===== config.mk =====
export PLATFORM = asap7
export DESIGN_NAME = bus_slave_regfile
export DESIGN_NICKNAME = d
export VERILOG_FILES = /design/src/rtl/bus_pkg.sv /design/src/rtl/bus_regfile.sv /design/src/rtl/bus_slave_regfile.sv
export SDC_FILE = /design/constraint.sdc
export NUM_CORES = 1
export LEC_CHECK = 0
export BUFFER_PORTS_ARGS = -buffer_cell BUFx2_ASAP7_75t_R
export CAP_MARGIN = 20
export CORE_MARGIN = 1
export CORE_UTILIZATION = 58
export CORNER = TC
export CTS_BUF_LIST = BUFx4_ASAP7_75t_R
export CTS_CLUSTER_DIAMETER = 20
export DETAILED_ROUTE_END_ITERATION = 12
export GPL_TIMING_DRIVEN = 0
export PLACE_DENSITY_LB_ADDON = 0.12
export SYNTH_ARGS = -nofsm -noshare
export SYNTH_HDL_FRONTEND = slang
export SYNTH_SLANG_ARGS = --single-unit

===== constraint.sdc =====
# times in ps, capacitances in fF
create_clock -name clk -period 490 [get_ports clk]
set_input_delay 24.5 -clock clk [delete_from_list [all_inputs] [get_ports clk]]
set_output_delay 24.5 -clock clk [all_outputs]
set_load 1 [all_outputs]

===== src/rtl/bus_pkg.sv =====
// Shared bus definitions used by the bus master and the register-file slave.
//   - BUS_DATA_WIDTH / BUS_ADDR_WIDTH : default widths of bus_if.
//   - bus_slv_state_t                 : slave handshake state encoding.
//   - cnt_width / idx_width           : width helpers that never return 0,
//                                       so degenerate parameter choices
//                                       (no wait states, one register) still
//                                       produce legal vector declarations.
package bus_pkg;

  localparam int BUS_DATA_WIDTH = 32;
  localparam int BUS_ADDR_WIDTH = 16;

  typedef enum logic [1:0] {
    S_IDLE = 2'd0,
    S_WAIT = 2'd1,
    S_RESP = 2'd2
  } bus_slv_state_t;

  // Width of a counter that must hold 0..n.
  function automatic int cnt_width(input int n);
    return (n > 0) ? $clog2(n + 1) : 1;
  endfunction

  // Width of an index that selects one of n entries.
  function automatic int idx_width(input int n);
    return (n > 1) ? $clog2(n) : 1;
  endfunction

endpackage


===== src/rtl/bus_regfile.sv =====
// NUM_REGS x DATA_WIDTH register array behind bus_slave_regfile.
// Ports:
//   clk    in  1           clock, rising edge
//   reset  in  1           asynchronous clear, active-low (all entries -> 0)
//   we     in  1           write enable for entry idx
//   idx    in  IDX_W       entry index shared by the write and read ports
//   wdata  in  DATA_WIDTH  write data
//   rdata  out DATA_WIDTH  combinational read of entry idx (0 if idx is past
//                          the last entry, which only happens when NUM_REGS
//                          is not a power of two)
module bus_regfile
  import bus_pkg::*;
#(
  parameter int DATA_WIDTH = BUS_DATA_WIDTH,
  parameter int NUM_REGS   = 16,
  parameter int IDX_W      = idx_width(NUM_REGS)
) (
  input  logic                  clk,
  input  logic                  reset,
  input  logic                  we,
  input  logic [IDX_W-1:0]      idx,
  input  logic [DATA_WIDTH-1:0] wdata,
  output logic [DATA_WIDTH-1:0] rdata
);

  logic [DATA_WIDTH-1:0] regs [NUM_REGS];

  always_ff @(posedge clk or negedge reset) begin
    if (!reset) begin
      for (int i = 0; i < NUM_REGS; i++) begin
        regs[i] <= '0;
      end
    end else if (we) begin
      regs[idx] <= wdata;
    end
  end

  always_comb begin
    rdata = '0;
    if (32'(idx) < NUM_REGS) begin
      rdata = regs[idx];
    end
  end

endmodule


===== src/rtl/bus_slave_regfile.sv =====
// Responder end of bus_if (slave_reg modport). Accepts one request at a time,
// waits WAIT_CYCLES cycles, commits it against the register file and then
// holds the response until the master takes it with ready.
// Ports:
//   clk         in  1           clock, rising edge
//   reset       in  1           asynchronous reset, active-low
//   addr        in  ADDR_WIDTH  word address from master
//   write_data  in  DATA_WIDTH  write data from master
//   write       in  1           1 = write request, 0 = read request
//   valid       in  1           request valid (only looked at while idle)
//   ready       in  1           master takes the response (only looked at
//                               while a response is pending)
//   read        out 1           response valid, for reads and writes alike
//   read_data   out DATA_WIDTH  read result; 0 for writes, for out-of-range
//                               reads and whenever read is low
//   access_err  out 1           one-cycle pulse with the first response cycle
//                               of an out-of-range request
module bus_slave_regfile
  import bus_pkg::*;
#(
  parameter int                  DATA_WIDTH  = BUS_DATA_WIDTH,
  parameter int                  ADDR_WIDTH  = BUS_ADDR_WIDTH,
  parameter logic [ADDR_WIDTH-1:0] BASE_ADDR = '0,
  parameter int                  NUM_REGS    = 16,
  parameter int                  WAIT_CYCLES = 1
) (
  input  logic                  clk,
  input  logic                  reset,
  input  logic [ADDR_WIDTH-1:0] addr,
  input  logic [DATA_WIDTH-1:0] write_data,
  input  logic                  write,
  input  logic                  valid,
  input  logic                  ready,
  output logic                  read,
  output logic [DATA_WIDTH-1:0] read_data,
  output logic                  access_err
);

  localparam int CNT_W = cnt_width(WAIT_CYCLES);
  localparam int IDX_W = idx_width(NUM_REGS);
  localparam bit ZERO_WAIT = (WAIT_CYCLES == 0);
  localparam logic [CNT_W-1:0] WAIT_LAST =
    CNT_W'((WAIT_CYCLES > 0) ? (WAIT_CYCLES - 1) : 0);
  localparam logic [ADDR_WIDTH:0] NUM_REGS_EXT = (ADDR_WIDTH + 1)'(NUM_REGS);

  bus_slv_state_t state_q, state_d;
  logic [CNT_W-1:0] wait_cnt_q;

  // Request captured at acceptance; bus inputs are ignored after that.
  logic [ADDR_WIDTH-1:0] lat_addr_q;
  logic [DATA_WIDTH-1:0] lat_wdata_q;
  logic                  lat_write_q;

  logic [DATA_WIDTH-1:0] read_data_q;
  logic                  access_err_q;

  // Request being committed this cycle. With no wait states the commit
  // happens on the accepting edge, so the live bus is used directly;
  // otherwise the latched copy is.
  logic [ADDR_WIDTH-1:0] c_addr;
  logic [DATA_WIDTH-1:0] c_wdata;
  logic                  c_write;
  logic [ADDR_WIDTH:0]   c_diff;
  logic                  c_hit;
  logic                  wait_last;
  logic                  commit;

  logic                  rf_we;
  logic [IDX_W-1:0]      rf_idx;
  logic [DATA_WIDTH-1:0] rf_rdata;

  assign c_addr  = (state_q == S_IDLE) ? addr       : lat_addr_q;
  assign c_wdata = (state_q == S_IDLE) ? write_data : lat_wdata_q;
  assign c_write = (state_q == S_IDLE) ? write      : lat_write_q;

  // One extra bit catches a borrow, so addresses below BASE_ADDR are rejected
  // instead of wrapping around into the register window.
  assign c_diff = {1'b0, c_addr} - {1'b0, BASE_ADDR};
  assign c_hit  = !c_diff[ADDR_WIDTH] &&
                  ({1'b0, c_diff[ADDR_WIDTH-1:0]} < NUM_REGS_EXT);
  assign rf_idx = c_diff[IDX_W-1:0];

  assign wait_last = (state_q == S_WAIT) && (wait_cnt_q == WAIT_LAST);

  bus_regfile #(
    .DATA_WIDTH (DATA_WIDTH),
    .NUM_REGS   (NUM_REGS),
    .IDX_W      (IDX_W)
  ) u_regfile (
    .clk   (clk),
    .reset (reset),
    .we    (rf_we),
    .idx   (rf_idx),
    .wdata (c_wdata),
    .rdata (rf_rdata)
  );

  // State register and control
  always_ff @(posedge clk or negedge reset) begin
    if (!reset) begin
      state_q      <= S_IDLE;
      wait_cnt_q   <= '0;
      read_data_q  <= '0;
      access_err_q <= 1'b0;
    end else begin
      state_q      <= state_d;
      access_err_q <= commit && !c_hit;

      if (state_q == S_IDLE) begin
        wait_cnt_q <= '0;
      end else if (state_q == S_WAIT) begin
        wait_cnt_q <= wait_cnt_q + 1'b1;
      end

      // Cleared on the handshake so read_data is 0 whenever read is low.
      if (commit) begin
        read_data_q <= (!c_write && c_hit) ? rf_rdata : '0;
      end else if ((state_q == S_RESP) && ready) begin
        read_data_q <= '0;
      end
    end
  end

  // Request capture (data path, no reset needed: only read after acceptance)
  always_ff @(posedge clk) begin
    if ((state_q == S_IDLE) && valid) begin
      lat_addr_q  <= addr;
      lat_wdata_q <= write_data;
      lat_write_q <= write;
    end
  end

  // Next-state logic
  always_comb begin
    state_d = state_q;
    case (state_q)
      S_IDLE:  if (valid)     state_d = ZERO_WAIT ? S_RESP : S_WAIT;
      S_WAIT:  if (wait_last) state_d = S_RESP;
      S_RESP:  if (ready)     state_d = S_IDLE;
      default:                state_d = S_IDLE;
    endcase
  end

  // Outputs and commit strobes
  always_comb begin
    commit     = ((state_q == S_IDLE) && valid && ZERO_WAIT) || wait_last;
    rf_we      = commit && c_write && c_hit;
    read       = (state_q == S_RESP);
    read_data  = read_data_q;
    access_err = access_err_q;
  end

endmodule


== Word level (Yosys, flattened, before mapping) ==
Index checks and enable logic that the tools add are counted.
Word-level totals
  bits in registers: 597
  input bits: 53
  output and inout bits: 34
  logic and storage cells: 66
Cells by class
  add/sub/neg operators: 1
  magnitude comparators: 3
  equal/unequal tests: 5
  muxes and demuxes: 18
  bitwise operators: 2
  reduce and logical (&&, ||, !) cells: 14
Operators with widths (count)
  $bwmux 512: 1
  $mux 32: 7
  $bmux 32 s4: 1
  $demux 32 s4: 1
  $lt 16x5->1 const B: 1
  $mux 16: 1
  $logic_and 1x1->1: 8
  $mux 2: 3
  $ne 2x2->1 const B: 3
  $pmux 2 s3: 1
  $ge 5x5->1 const B: 1
  $lt 5x1->1 const B: 1
  $not 4->5: 1
  $reduce_bool 2->1: 2
  $mux 1: 3
  $reduce_and 3->1: 1
  $eq 2x1->1 const B: 1
  $eq 2x2->1 const B: 1
  $logic_not 1->1: 2
  $logic_not 2->1: 1
  $add 1x1->1 const B: 1
  $not 1->1: 1

== Logic depth before layout (Yosys ltp) ==
Gate-level depths: netlist (run 1).
  depth after elaboration: 8
  depth in mapped cells: 11
  mapped depth without buffers: 7

== Modules after synthesis ==
A second synthesis (run 1) with hierarchy kept.
Second synthesis, totals
  cells, all modules: 3089
  area, all modules: 449.035 µm²
Modules (own cells, without submodules)
  bus_regfile: instances 1, cells each 2674, area each 392.012 µm², seq. area each 194.089 µm²
  bus_slave_regfile: instances 1, cells each 415, area each 57.022 µm², seq. area each 27.935 µm²

== Worst setup path before layout (run 1) ==
No wires, ideal clock.
  path type: reg-to-reg
  start point: reg state_q[1]
  end point: reg u_regfile.regs[232] in the netlist's numbering
  setup time: 18.9 ps
  data arrival time: 333.1 ps
  data required time: 471.1 ps
  path slack: 138.0 ps
  stages on the path, launching flop included: 11
  buffers on the path: 3
  period minus slack after synthesis: 352.0 ps
  cells stage by stage: DFFASRHQNx1 -> NAND2x2 -> BUFx6f -> NOR2x1 -> AO221x1 -> AO21x1 -> OR4x1 -> BUFx6f -> BUFx12f -> NAND2x1 -> OA21x2
On the way
  cells in the longest elaborated chain, start to end: 8
  elaborated cells on any way between the ends: 16
  those cells by class: 3 x order compare; 1 x eq/ne; 6 x mux; 1 x bitwise; 5 x reduce/logical
Ends and longest elaborated chain
  start: declaration: line bus_slave_regfile.sv:46  | bus_slv_state_t state_q, state_d;
  start signal: assignment: line bus_slave_regfile.sv:106  | state_q <= state_d;
  $logic_not 2->1: line bus_slave_regfile.sv:72, bus_slave_regfile.sv:73, bus_slave_regfile.sv:74
  $mux 16: line bus_slave_regfile.sv:72  | assign c_addr = (state_q == S_IDLE) ? addr : lat_addr_q;
  $not 4->5 (not written as such): line bus_regfile.sv:34  | regs[idx] <= wdata;
  $ge 5x5->1 (not written as such) or $lt 5x1->1 (tied branches): line bus_regfile.sv:34
  $logic_and 1x1->1 (not written as such): line bus_regfile.sv:34
  $mux 32 (not written as such): line bus_regfile.sv:34
  $demux 32 s4: line bus_regfile.sv:34
  $bwmux 512: line bus_regfile.sv:34
  end signal: indexed assignment: line bus_regfile.sv:34
  end: declaration: line bus_regfile.sv:26  | logic [DATA_WIDTH-1:0] regs [NUM_REGS];
Parallel ways exist; a longest one is shown, timed or not.
A chain may end at the register's enable or synchronous reset.

== Worst setup path in the final report (run 1) ==
  start point: reg state_q[1]
  end point: reg read_data_q[29], in the netlist read_data[29]
On the way
  cells in the longest elaborated chain, start to end: 8
  elaborated cells on any way between the ends: 17
  those cells by class: 1 x order compare; 2 x eq/ne; 7 x mux; 1 x bitwise; 6 x reduce/logical
Ends and longest elaborated chain
  branches (longest 8 deep; another with $lt 16x5->1)
  end signal: assignment: line bus_slave_regfile.sv:117  | read_data_q <= (!c_write && c_hit) ? rf_rdata : '0;
  end: declaration: line bus_slave_regfile.sv:54  | logic [DATA_WIDTH-1:0] read_data_q;
Several ways; the timed one is not identified. The select of a mux whose other input is x is not followed.

==> results.md, run 1 <==
* Mean number of vias per cell at about 8
* Post-route minimum period at 434 ps
* GRT Overall Usage at 0.165
* Number of filler cells placed in the layout at 3,480
* Leakage power figure at 415 nW
* Die outline area at 838 µm²
* Ratio of total power to cell area at 9520 nW/µm²
* M4 Wirelength at 1.99 mm
* Clock sinks at around 600
* M3 routed wirelength at 5.60 mm
* First-pass GRT wire length at roughly 17 mm
* Leading area contributor after synthesis: DFFASRHQNx1
* Max-cap violations at 0
* Clock input transition at the sequential cells of the worst setup and hold paths at 18 ps
* First-pass iteration count of the detailed router at 5
* Most numerous cell in the Yosys netlist: DFFASRHQNx1
* Number of distinct library cells after synthesis at 28
* Dominant synthesized flop cell: DFFASRHQNx1
* Antenna-violating nets left at 0
* Number of failing hold endpoints at the final stage at 0
* Status: complete, no violations
* Area growth syn-to-layout at 18.3%
* Starting DRT DRC Count at roughly 930
* Fin nets at 3,633
* Buffer type at the clock tree root: BUFx4
* Clock latency on the worst-skew pair at 112 ps
* Worst-case vdd ir drop at 3860 µV
* Worst hold margin at 7.95 ps
* Critical Setup Path Class: reg -> reg
* Pin count of the biggest net entering global routing at 100
* Worst path arrival time at 519 ps
* Sequential element share of the synthesized area at 0.527
* Multi-input combinational cell area at 174 µm²
* Count of final max-slew check failures at 0
* Clock Skews at around 8.6 ps
* Placed cell count at 3,470
* Largest fanout of any net on the critical path at 10
* CTS HTree Levels at 3
* Worst Setup End Kind: flop
* Ratio of cells with drive above 1 in the final layout at 0.424
* Placed wire-length estimate after detailed placement at 7.73 mm
* Final total power at 4.74 mW
* Vias in the first global route at 28,200
* Required arrival time at the worst endpoint at 575 ps
* Post-synthesis instance total at 2,583
* Final RePlAce weighted congestion at 0.609
* Initial cell density of the core at 0.586
* TritonCTS clock tree: built
* Clock tree buffer depth at 3
* Slew HR at 0.141
* Total of buffers placed on input and output ports at 86
* Cell types with the largest area share after synthesis: DFFASRHQNx1 49%, OA21x2 12%, NAND2x1 11%
* Worst Hold Class: in -> reg
* Synth cell count leaders: 548 x DFFASRHQNx1, 518 x NAND2x1, 514 x OA21x2
* Placement Rows at 99
* Worst Setup Start Kind: flop
* Total grt overflow at 0
* Count of inserted antenna diode cells at 0
* Worst-margin pin slew at 275 ps
* Fraction of synthesized cell area taken by the top area cell type at 0.493
* Floorplan die height at 28.9 µm
* Die Span X at 28.9 µm
* Post CTS Setup Buffer Count at 0
* Wirelength per Cell at roughly 3.0 µm
* Core area at 719 µm²
* DR vias at 31,500
* Setup slack of the most critical reg-to-reg path at 56 ps
* Post-synthesis average cell area at 0.163 µm²
* Post-synth design cell area at 421 µm²
* Routed M2 length at roughly 3.6 mm
* Non-filler cells, final at 3,910
* Synth Register Bits at 597
* Number of remaining DRC errors at 0
* Yosys warning count at 1
* Highest clock rate at 2310 MHz
* Cts bufs inserted at 101
* Asr flop ratio synth at 0.918
* Routed wire length at 11.6 mm
* Number of placed I/O pins at 87
* Flip-flop and latch area at 222 µm²
* RSZ-0062 raised after global routing: false
* Total of endpoints with negative setup slack in the final report at 0
* Share of the clock period used by the worst path after layout at 0.885
## cell usage in the layout (no fill, tap or decap), types with 4 or more instances in the layout
cell / count
BUFx6f: 24
BUFx12f: 12
AO21x1: 216
OR4x1: 20
AND3x1: 5
DFFASRHQNx1: 548
OA22x2: 256
BUFx3: 40
NOR2x1: 87
DFFHQNx1: 49
BUFx24: 6
OAI22x1: 32
INVx1: 41
TIEHIx1: 548
AND2x2: 4
OR3x1: 5
BUFx2: 495
NAND2x1: 518
AND4x1: 33
INVx2: 18
BUFx4: 166
OA21x2: 514
BUFx4f: 11
## stage by stage
stage	setup TNS, ps	setup slack (ps)	utilization	area, µm²
6_report	0	56.5	0.693	498
2_1_floorplan	0	138	-	445
4_1_cts	0	75.9	0.693	498
5_1_grt	0	54.8	0.693	498
3_3_place_gp	-275277	-563	0.638	458
3_5_place_dp	0	84.1	0.642	461
## report_power, final
part	internal (mW)	switching, mW	total, mW
clock network	0.606	0.536	1.14
registers	1.30	0.0690	1.37
logic	0.960	1.27	2.23
total	2.87	1.87	4.74
## critical path, stage by stage (launching register included)
cell and delay (ps):
DFFASRHQNx1 80, NAND2x2 31, BUFx6f 28, AND3x1 28, NOR2x1 33, BUFx3 44
BUFx2 44, OA22x2 37, AO21x1 23, AND4x1 26, OAI22x1 17
## cell type report
cell class | instances | area share
Tie cell | 548 | 0.0481
Multi-Input combinational cell | 1701 | 0.350
Timing Repair Buffer | 347 | 0.0556
Clock buffer | 166 | 0.0340
Inverter | 41 | 0.00360
Tap cell | 248 | 0.0145
Buffer | 243 | 0.0458
Clock inverter | 19 | 0.00225
Sequential cell | 597 | 0.446
## layer usage
| metal | track usage | vias to the layer above | share of wire |
|---|---|---|---|
| M1 | - | 10400 | - |
| M2 | 0.388 | 17700 | 0.31 |
| M3 | 0.330 | 3077 | 0.49 |
| M4 | 0.0621 | 281 | 0.17 |
| M5 | 0.0346 | 21 | 0.026 |
| M6 | 0 | 0 | 0.0021 |
| M7 | 0 | - | 0 |
## repair_timing
item	4_1_cts	5_1_grt
endpoints found under the hold margin	422	0
setup endpoints to repair	0	0
hold buffers	255	0
## kinds of logic after synthesis
| group | share of synthesized area |
|---|---|
| AO/OA/AOI/OAI | 0.271 |
| flip-flops | 0.527 |
| other | 0.000104 |
| buffers and inverters | 0.0584 |
| AND/OR/NAND/NOR | 0.143 |
## worst paths after layout
| check | endpoint | startpoint | depth (start not counted) |
|---|---|---|---|
| hold / removal | lat_wdata_q[13] | write_data[13] | 6 |
| hold reg to reg | read_data[12] | read_data[12] | 1 |
| max in group asynchronous | read_data[27] | reset | 10 |
| min in group asynchronous | u_regfile.regs[134] | reset | 7 |
| setup / recovery | read_data[29] | state_q[1] | 10 |
| setup reg to reg | read_data[29] | state_q[1] | 10 |
## sequential cells by signal (all words and copies together), names as in the netlist
name and cells:
u_regfile.regs 512, lat_wdata_q 32, read_data 32, lat_addr_q 16, state_q 2, access_err 1, lat_write_q 1, wait_cnt_q 1
No activity file was read; power rests on OpenSTA's default activity.
==> run 2, diff against run 1 <==
--- a/config.mk
+++ b/config.mk
@@ -7,6 +7,7 @@
 export LEC_CHECK = 0
 export BUFFER_PORTS_ARGS = -buffer_cell BUFx2_ASAP7_75t_R
 export CAP_MARGIN = 20
+export CORE_ASPECT_RATIO = 1.25
 export CORE_MARGIN = 1
 export CORE_UTILIZATION = 58
 export CORNER = TC
==> results.md, run 2 (synthesis results as in run 1) <==
* Number of remaining DRC errors at 0
* Top register by number of flip-flops: u_regfile.regs
* Fin nets at 3,635
* Total of buffers placed on input and output ports at 86
* Initial cell density of the core at 0.585
* Highest clock rate at approximately 2200 MHz
* Buffer type at the clock tree root: BUFx4
* CP top delay family: simple AND/OR/NAND/NOR gates
* First-pass GRT wire length at between 15 and 20 mm
* CP Depth at 10
* Placed cell count at 3,444
* Number of flip-flops in the largest register at just over 500
* GRT Overall Usage at 0.164
* Worst Hold Class: in -> reg
* RSZ-0062 raised after global routing: false
* Cts bufs inserted at 99
* Worst Setup Start Kind: flop
* Number of placed I/O pins at 87
* Pin count of the biggest net entering global routing at 98
* Final core occ at 0.690
* Count of final max-slew check failures at 0
* Path depth of the worst reg2reg path at 10
* Post-route minimum period at 452 ps
* Start point of the critical path: state_q[1]
* Clock Skews at 10.6 ps
* Routed M2 length at 3.45 mm
* Worst-case vdd ir drop at approximately 4500 µV
* Count of inserted antenna diode cells at 0
* Setup slack of the most critical reg-to-reg path at 38 ps
* Critical Setup Path Class: reg -> reg
* Worst setup path endpoint: u_regfile.regs[343]
* Floorplan die height at approximately 32 µm
* Clock tree buffer depth at 3
* Starting DRT DRC Count at 788
* Startpoint of the most critical register-to-register path: state_q[1]
* Number of filler cells placed in the layout at 3,540
* First-pass iteration count of the detailed router at 4
* Placed wire-length estimate after detailed placement at about 7.9 mm
* Leakage power figure at 414 nW
* Capture instance of the worst register-to-register path: u_regfile.regs[343]
* Flip-flop and latch area at approximately 220 µm²
* Final RePlAce weighted congestion at 0.622
* Multi-input combinational cell area at 174 µm²
* Largest fanout of any net on the critical path at 10
* Required arrival time at the worst endpoint at 582 ps
* Total of endpoints with negative setup slack in the final report at 0
* Worst-margin pin slew at ~230 ps
* Critical Path Max Stage Delay at about 81 ps
* Vias in the first global route at 28,100
* CTS HTree Levels at 3
* Commonest cells after routing, fill and taps aside: 548 x DFFASRHQNx1, 548 x TIEHIx1, 518 x NAND2x1
* Worst Setup End Kind: flop
* Die outline area at around 840 µm²
* TritonCTS clock tree: built
* M4 Wirelength at 1.61 mm
* M3 routed wirelength at 6.12 mm
* Crit path buf inv count at 4
* Slew HR at 0.272
* Routed wire length at roughly 12 mm
* Total grt overflow at 0
* Die Span X at ~26 µm
* Core area at 720 µm²
* Min-delay src: valid
* Status: complete, no violations
* Max-cap violations at 0
* Clock sinks at 597
* Clock latency on the worst-skew pair at 117 ps
* Antenna-violating nets left at 0
* Area growth syn-to-layout at 18.0%
* Slowest cell on the critical path: DFFASRHQNx1
* Clock input transition at the sequential cells of the worst setup and hold paths at 19 ps
* Share of the clock period used by the worst path after layout at 0.922
* Non-filler cells, final at 3,884
* CP Cell Sequence: NAND2x2 > BUFx6f > AND3x1 > NOR2x1 > BUFx3 > OR4x1 > BUFx3 > BUFx6f > NAND2x1 > OA21x2
* Post CTS Setup Buffer Count at 0
* DR vias at approximately 31,000
* Ratio of cells with drive above 1 in the final layout at 0.424
* Wirelength per Cell at between 2 and 3 µm
* Ratio of total power to cell area at roughly 9500 nW/µm²
* Hold buffer count at cts at roughly 250
* Mean number of vias per cell at 8.06
* Placement Rows at 111
* Worst path arrival time at around 540 ps
* Number of failing hold endpoints at the final stage at 0
==> run 2: area by class of cell <==
class                      count  area share
inverter                      41     0.00361
tap                          222      0.0130
clock buffer                 157      0.0323
clock inverter                24     0.00285
tie                          548      0.0482
buffer                       243      0.0459
multi-input combinational   1701       0.351
sequential                   597       0.447
timing repair buffer         351      0.0563
==> run 2: where the power goes <==
part / switching, mW / total (mW) / internal [mW]
sequential: 0.0676 / 1.37 / 1.30
clock: 0.537 / 1.11 / 0.576
combinational: 1.27 / 2.23 / 0.961
total: 1.87 / 4.71 / 2.84
==> run 2: how the worst min path moves through the flow <==
stage | end | slack [ps] | depth (start not counted)
4_1_cts | lat_wdata_q[14] | 0.3 | 6
6_report | state_q[0] | 14 | 7
2_1_floorplan | access_err | 3 | 0
3_5_place_dp | u_regfile.regs[167] | 42 | 1
5_1_grt | state_q[0] | 5 | 7
3_3_place_gp | lat_write_q | 51 | 2
==> run 2: metrics by stage <==
step	TNS, ps	worst slack [ps]	hold slack, ps	total power [mW]	cell area (µm²)
after detailed placement	0	59.5	41.5	3.48	460
after CTS	0	48.1	0.250	4.66	496
after global placement	-277208	-581	50.7	3.49	458
final	0	38.3	14.3	4.71	497
after global routing	0	34.7	4.64	4.81	497
after floorplan	0	138	3.34	3.02	445
==> run 2: worst reg2reg max path, stage delays in order (launching register included) <==
cell	delay, ps
DFFASRHQNx1	81
NAND2x2	32
BUFx6f	28
AND3x1	29
NOR2x1	43
BUFx3	52
OR4x1	44
BUFx3	35
BUFx6f	34
NAND2x1	28
OA21x2	23
==> run 2: per-layer routing <==
metal / GRT usage / vias to the layer above / share of wire
M4: 0.0382 / 316 / 0.14
M6: 0 / 4 / 0.00026
M5: 0.0418 / 8 / 0.035
M1: - / 10400 / -
M2: 0.358 / 17700 / 0.30
M3: 0.362 / 2832 / 0.53
M7: 0 / - / 0.000086
==> run 3, diff against run 2 <==
--- a/config.mk
+++ b/config.mk
@@ -15,7 +15,8 @@
 export CTS_CLUSTER_DIAMETER = 20
 export DETAILED_ROUTE_END_ITERATION = 12
 export GPL_TIMING_DRIVEN = 0
-export PLACE_DENSITY_LB_ADDON = 0.12
+export PLACE_DENSITY = 0.73
+export SLEW_MARGIN = 20
 export SYNTH_ARGS = -nofsm -noshare
 export SYNTH_HDL_FRONTEND = slang
 export SYNTH_SLANG_ARGS = --single-unit
==> results.md, run 3 (synthesis results as in run 1) <==
* Status: complete, no violations
* Total of endpoints with negative setup slack in the final report at 0
* Pin count of the biggest net entering global routing at 84
* Number of filler cells placed in the layout at 3,586
* Required arrival time at the worst endpoint at 582 ps
* Wirelength per Cell at 2.99 µm
* Slowest cell on the critical path: DFFASRHQNx1
* CTS HTree Levels at 3
* Clock sinks at 597
* Crit path buf inv count at 4
* Critical Setup Path Class: reg -> reg
* CP top delay family: simple AND/OR/NAND/NOR gates
* CP Cell Sequence: NAND2x2 > BUFx6f > AND3x1 > NOR2x1 > BUFx3 > OR4x1 > BUFx3 > BUFx4f > NAND2x1 > OA21x2
* Worst-margin pin slew at 196 ps
* Clock input transition at the sequential cells of the worst setup and hold paths at 19 ps
* Clock tree buffer depth at 3
* Count of final max-slew check failures at 0
* Buffer type at the clock tree root: BUFx4
* Largest fanout of any net on the critical path at 10
* Initial cell density of the core at 0.585
* Worst-case vdd ir drop at 4260 µV
* Critical Path Max Stage Delay at 79 ps
* Highest clock rate at 2280 MHz
* Floorplan die height at 32.1 µm
* Commonest cells after routing, fill and taps aside: 548 x DFFASRHQNx1, 548 x TIEHIx1, 518 x NAND2x1
* Mean number of vias per cell at 8.01
* Area after DPL at between 400 and 500 µm²
* Worst hold margin at 6.54 ps
* Post-route minimum period at between 400 and 500 ps
* RSZ-0062 raised after global routing: false
* Quantity of gates resized following cts at 0
* Core area at 720 µm²
* Placement Rows at 111
* Worst path arrival time at about 530 ps
* TritonCTS clock tree: built
* Ratio of cells with drive above 1 in the final layout at 0.424
* Cts bufs inserted at 98
* GRT Overall Usage at 0.166
* Count of inserted antenna diode cells at 0
* Clock Skews at just over 8 ps
* First-pass GRT wire length at between 15 and 20 mm
* Critical path's most frequent cell: BUFx3
* Post CTS Setup Buffer Count at 0
* Worst Hold Class: in -> reg
* DR vias at just over 30,000
* Number of failing hold endpoints at the final stage at 0
* Clock latency on the worst-skew pair at 115 ps
* Ratio of total power to cell area at 9480 nW/µm²
* Number of placed I/O pins at 87
* Fin nets at 3,633
* Number of remaining DRC errors at 0
* Share of the clock period used by the worst path after layout at 0.897
* Routed wire length at 11.6 mm
* Die outline area at around 840 µm²
* Total grt overflow at 0
* Final core occ at 0.691
* Slew HR at 0.387
* Area growth syn-to-layout at 18.2%
* Antenna-violating nets left at 0
* Setup slack of the most critical reg-to-reg path at 50 ps
* Worst Setup Start Kind: flop
* Leakage power figure at 415 nW
* Final instance area at about 500 µm²
* Vias in the first global route at ~29,000
* Total of buffers placed on input and output ports at 86
* Die Span X at 26.1 µm
* Starting DRT DRC Count at between 800 and 900
* Number of flip-flops in the largest register at 512
* Hold buffer count at cts at between 200 and 300
* Placed wire-length estimate after detailed placement at 7.96 mm
* First-pass iteration count of the detailed router at 6
* Top register by number of flip-flops: u_regfile.regs
* Worst Setup End Kind: flop
* Max-cap violations at 0
* Final RePlAce weighted congestion at ~0.61
[run 3: power by group]
part,internal [mW],leakage (nW),switching [mW]
Clock,0.568,19.9,0.541
Sequential,1.30,117,0.0670
Combinational,0.962,279,1.28
[run 3: stage by stage]
step | worst slack, ps | power, mW | TNS (ps) | cells
final | 50.5 | 4.72 | 0 | 3886
after global routing | 39.9 | 4.82 | 0 | 3886
after CTS | 53.9 | 4.66 | 0 | 3880
after detailed placement | 62.8 | 3.49 | 0 | 3445
after global placement | -572 | 3.50 | -275964 | 3438
after floorplan | 138 | 3.02 | 0 | 3130
[run 3: final timing paths]
| check | startpoint | to | cells after the start |
|---|---|---|---|
| max | state_q[1] | u_regfile.regs[93] | 10 |
| min | write_data[12] | lat_wdata_q[12] | 6 |
| max reg2reg | state_q[1] | u_regfile.regs[93] | 10 |
| min reg2reg | read_data[16] | read_data[16] | 1 |
| max in group asynchronous | reset | u_regfile.regs[55] | 12 |
| min in group asynchronous | reset | u_regfile.regs[167] | 8 |
[run 3: worst reg2reg max path, stage delays in order (launching register included)]
cell and delay, ps:
DFFASRHQNx1 79, NAND2x2 30, BUFx6f 27, AND3x1 29, NOR2x1 39, BUFx3 52
OR4x1 43, BUFx3 34, BUFx4f 37, NAND2x1 25, OA21x2 23
[run 3: cell type report]
type	instances	area [µm²]	share of cell area
Buffer	243	22.8	0.0458
Clock buffer	154	15.7	0.0316
Inverter	41	1.79	0.00360
Multi-Input combinational cell	1701	174	0.350
Sequential cell	597	222	0.446
Tie cell	548	24.0	0.0482
Timing Repair Buffer	350	28.7	0.0576
Tap cell	222	6.47	0.0130
Clock inverter	30	1.74	0.00349
[run 3: routing by layer]
| layer | wire length [µm] | vias to the layer above | GRT usage |
|---|---|---|---|
| M1 | - | 10400 | - |
| M2 | 3520 | 17800 | 0.364 |
| M3 | 6070 | 2630 | 0.361 |
| M4 | 1560 | 302 | 0.0367 |
| M5 | 471 | 6 | 0.0495 |
| M6 | 3 | 2 | 0 |
| M7 | 0 | - | 0 |
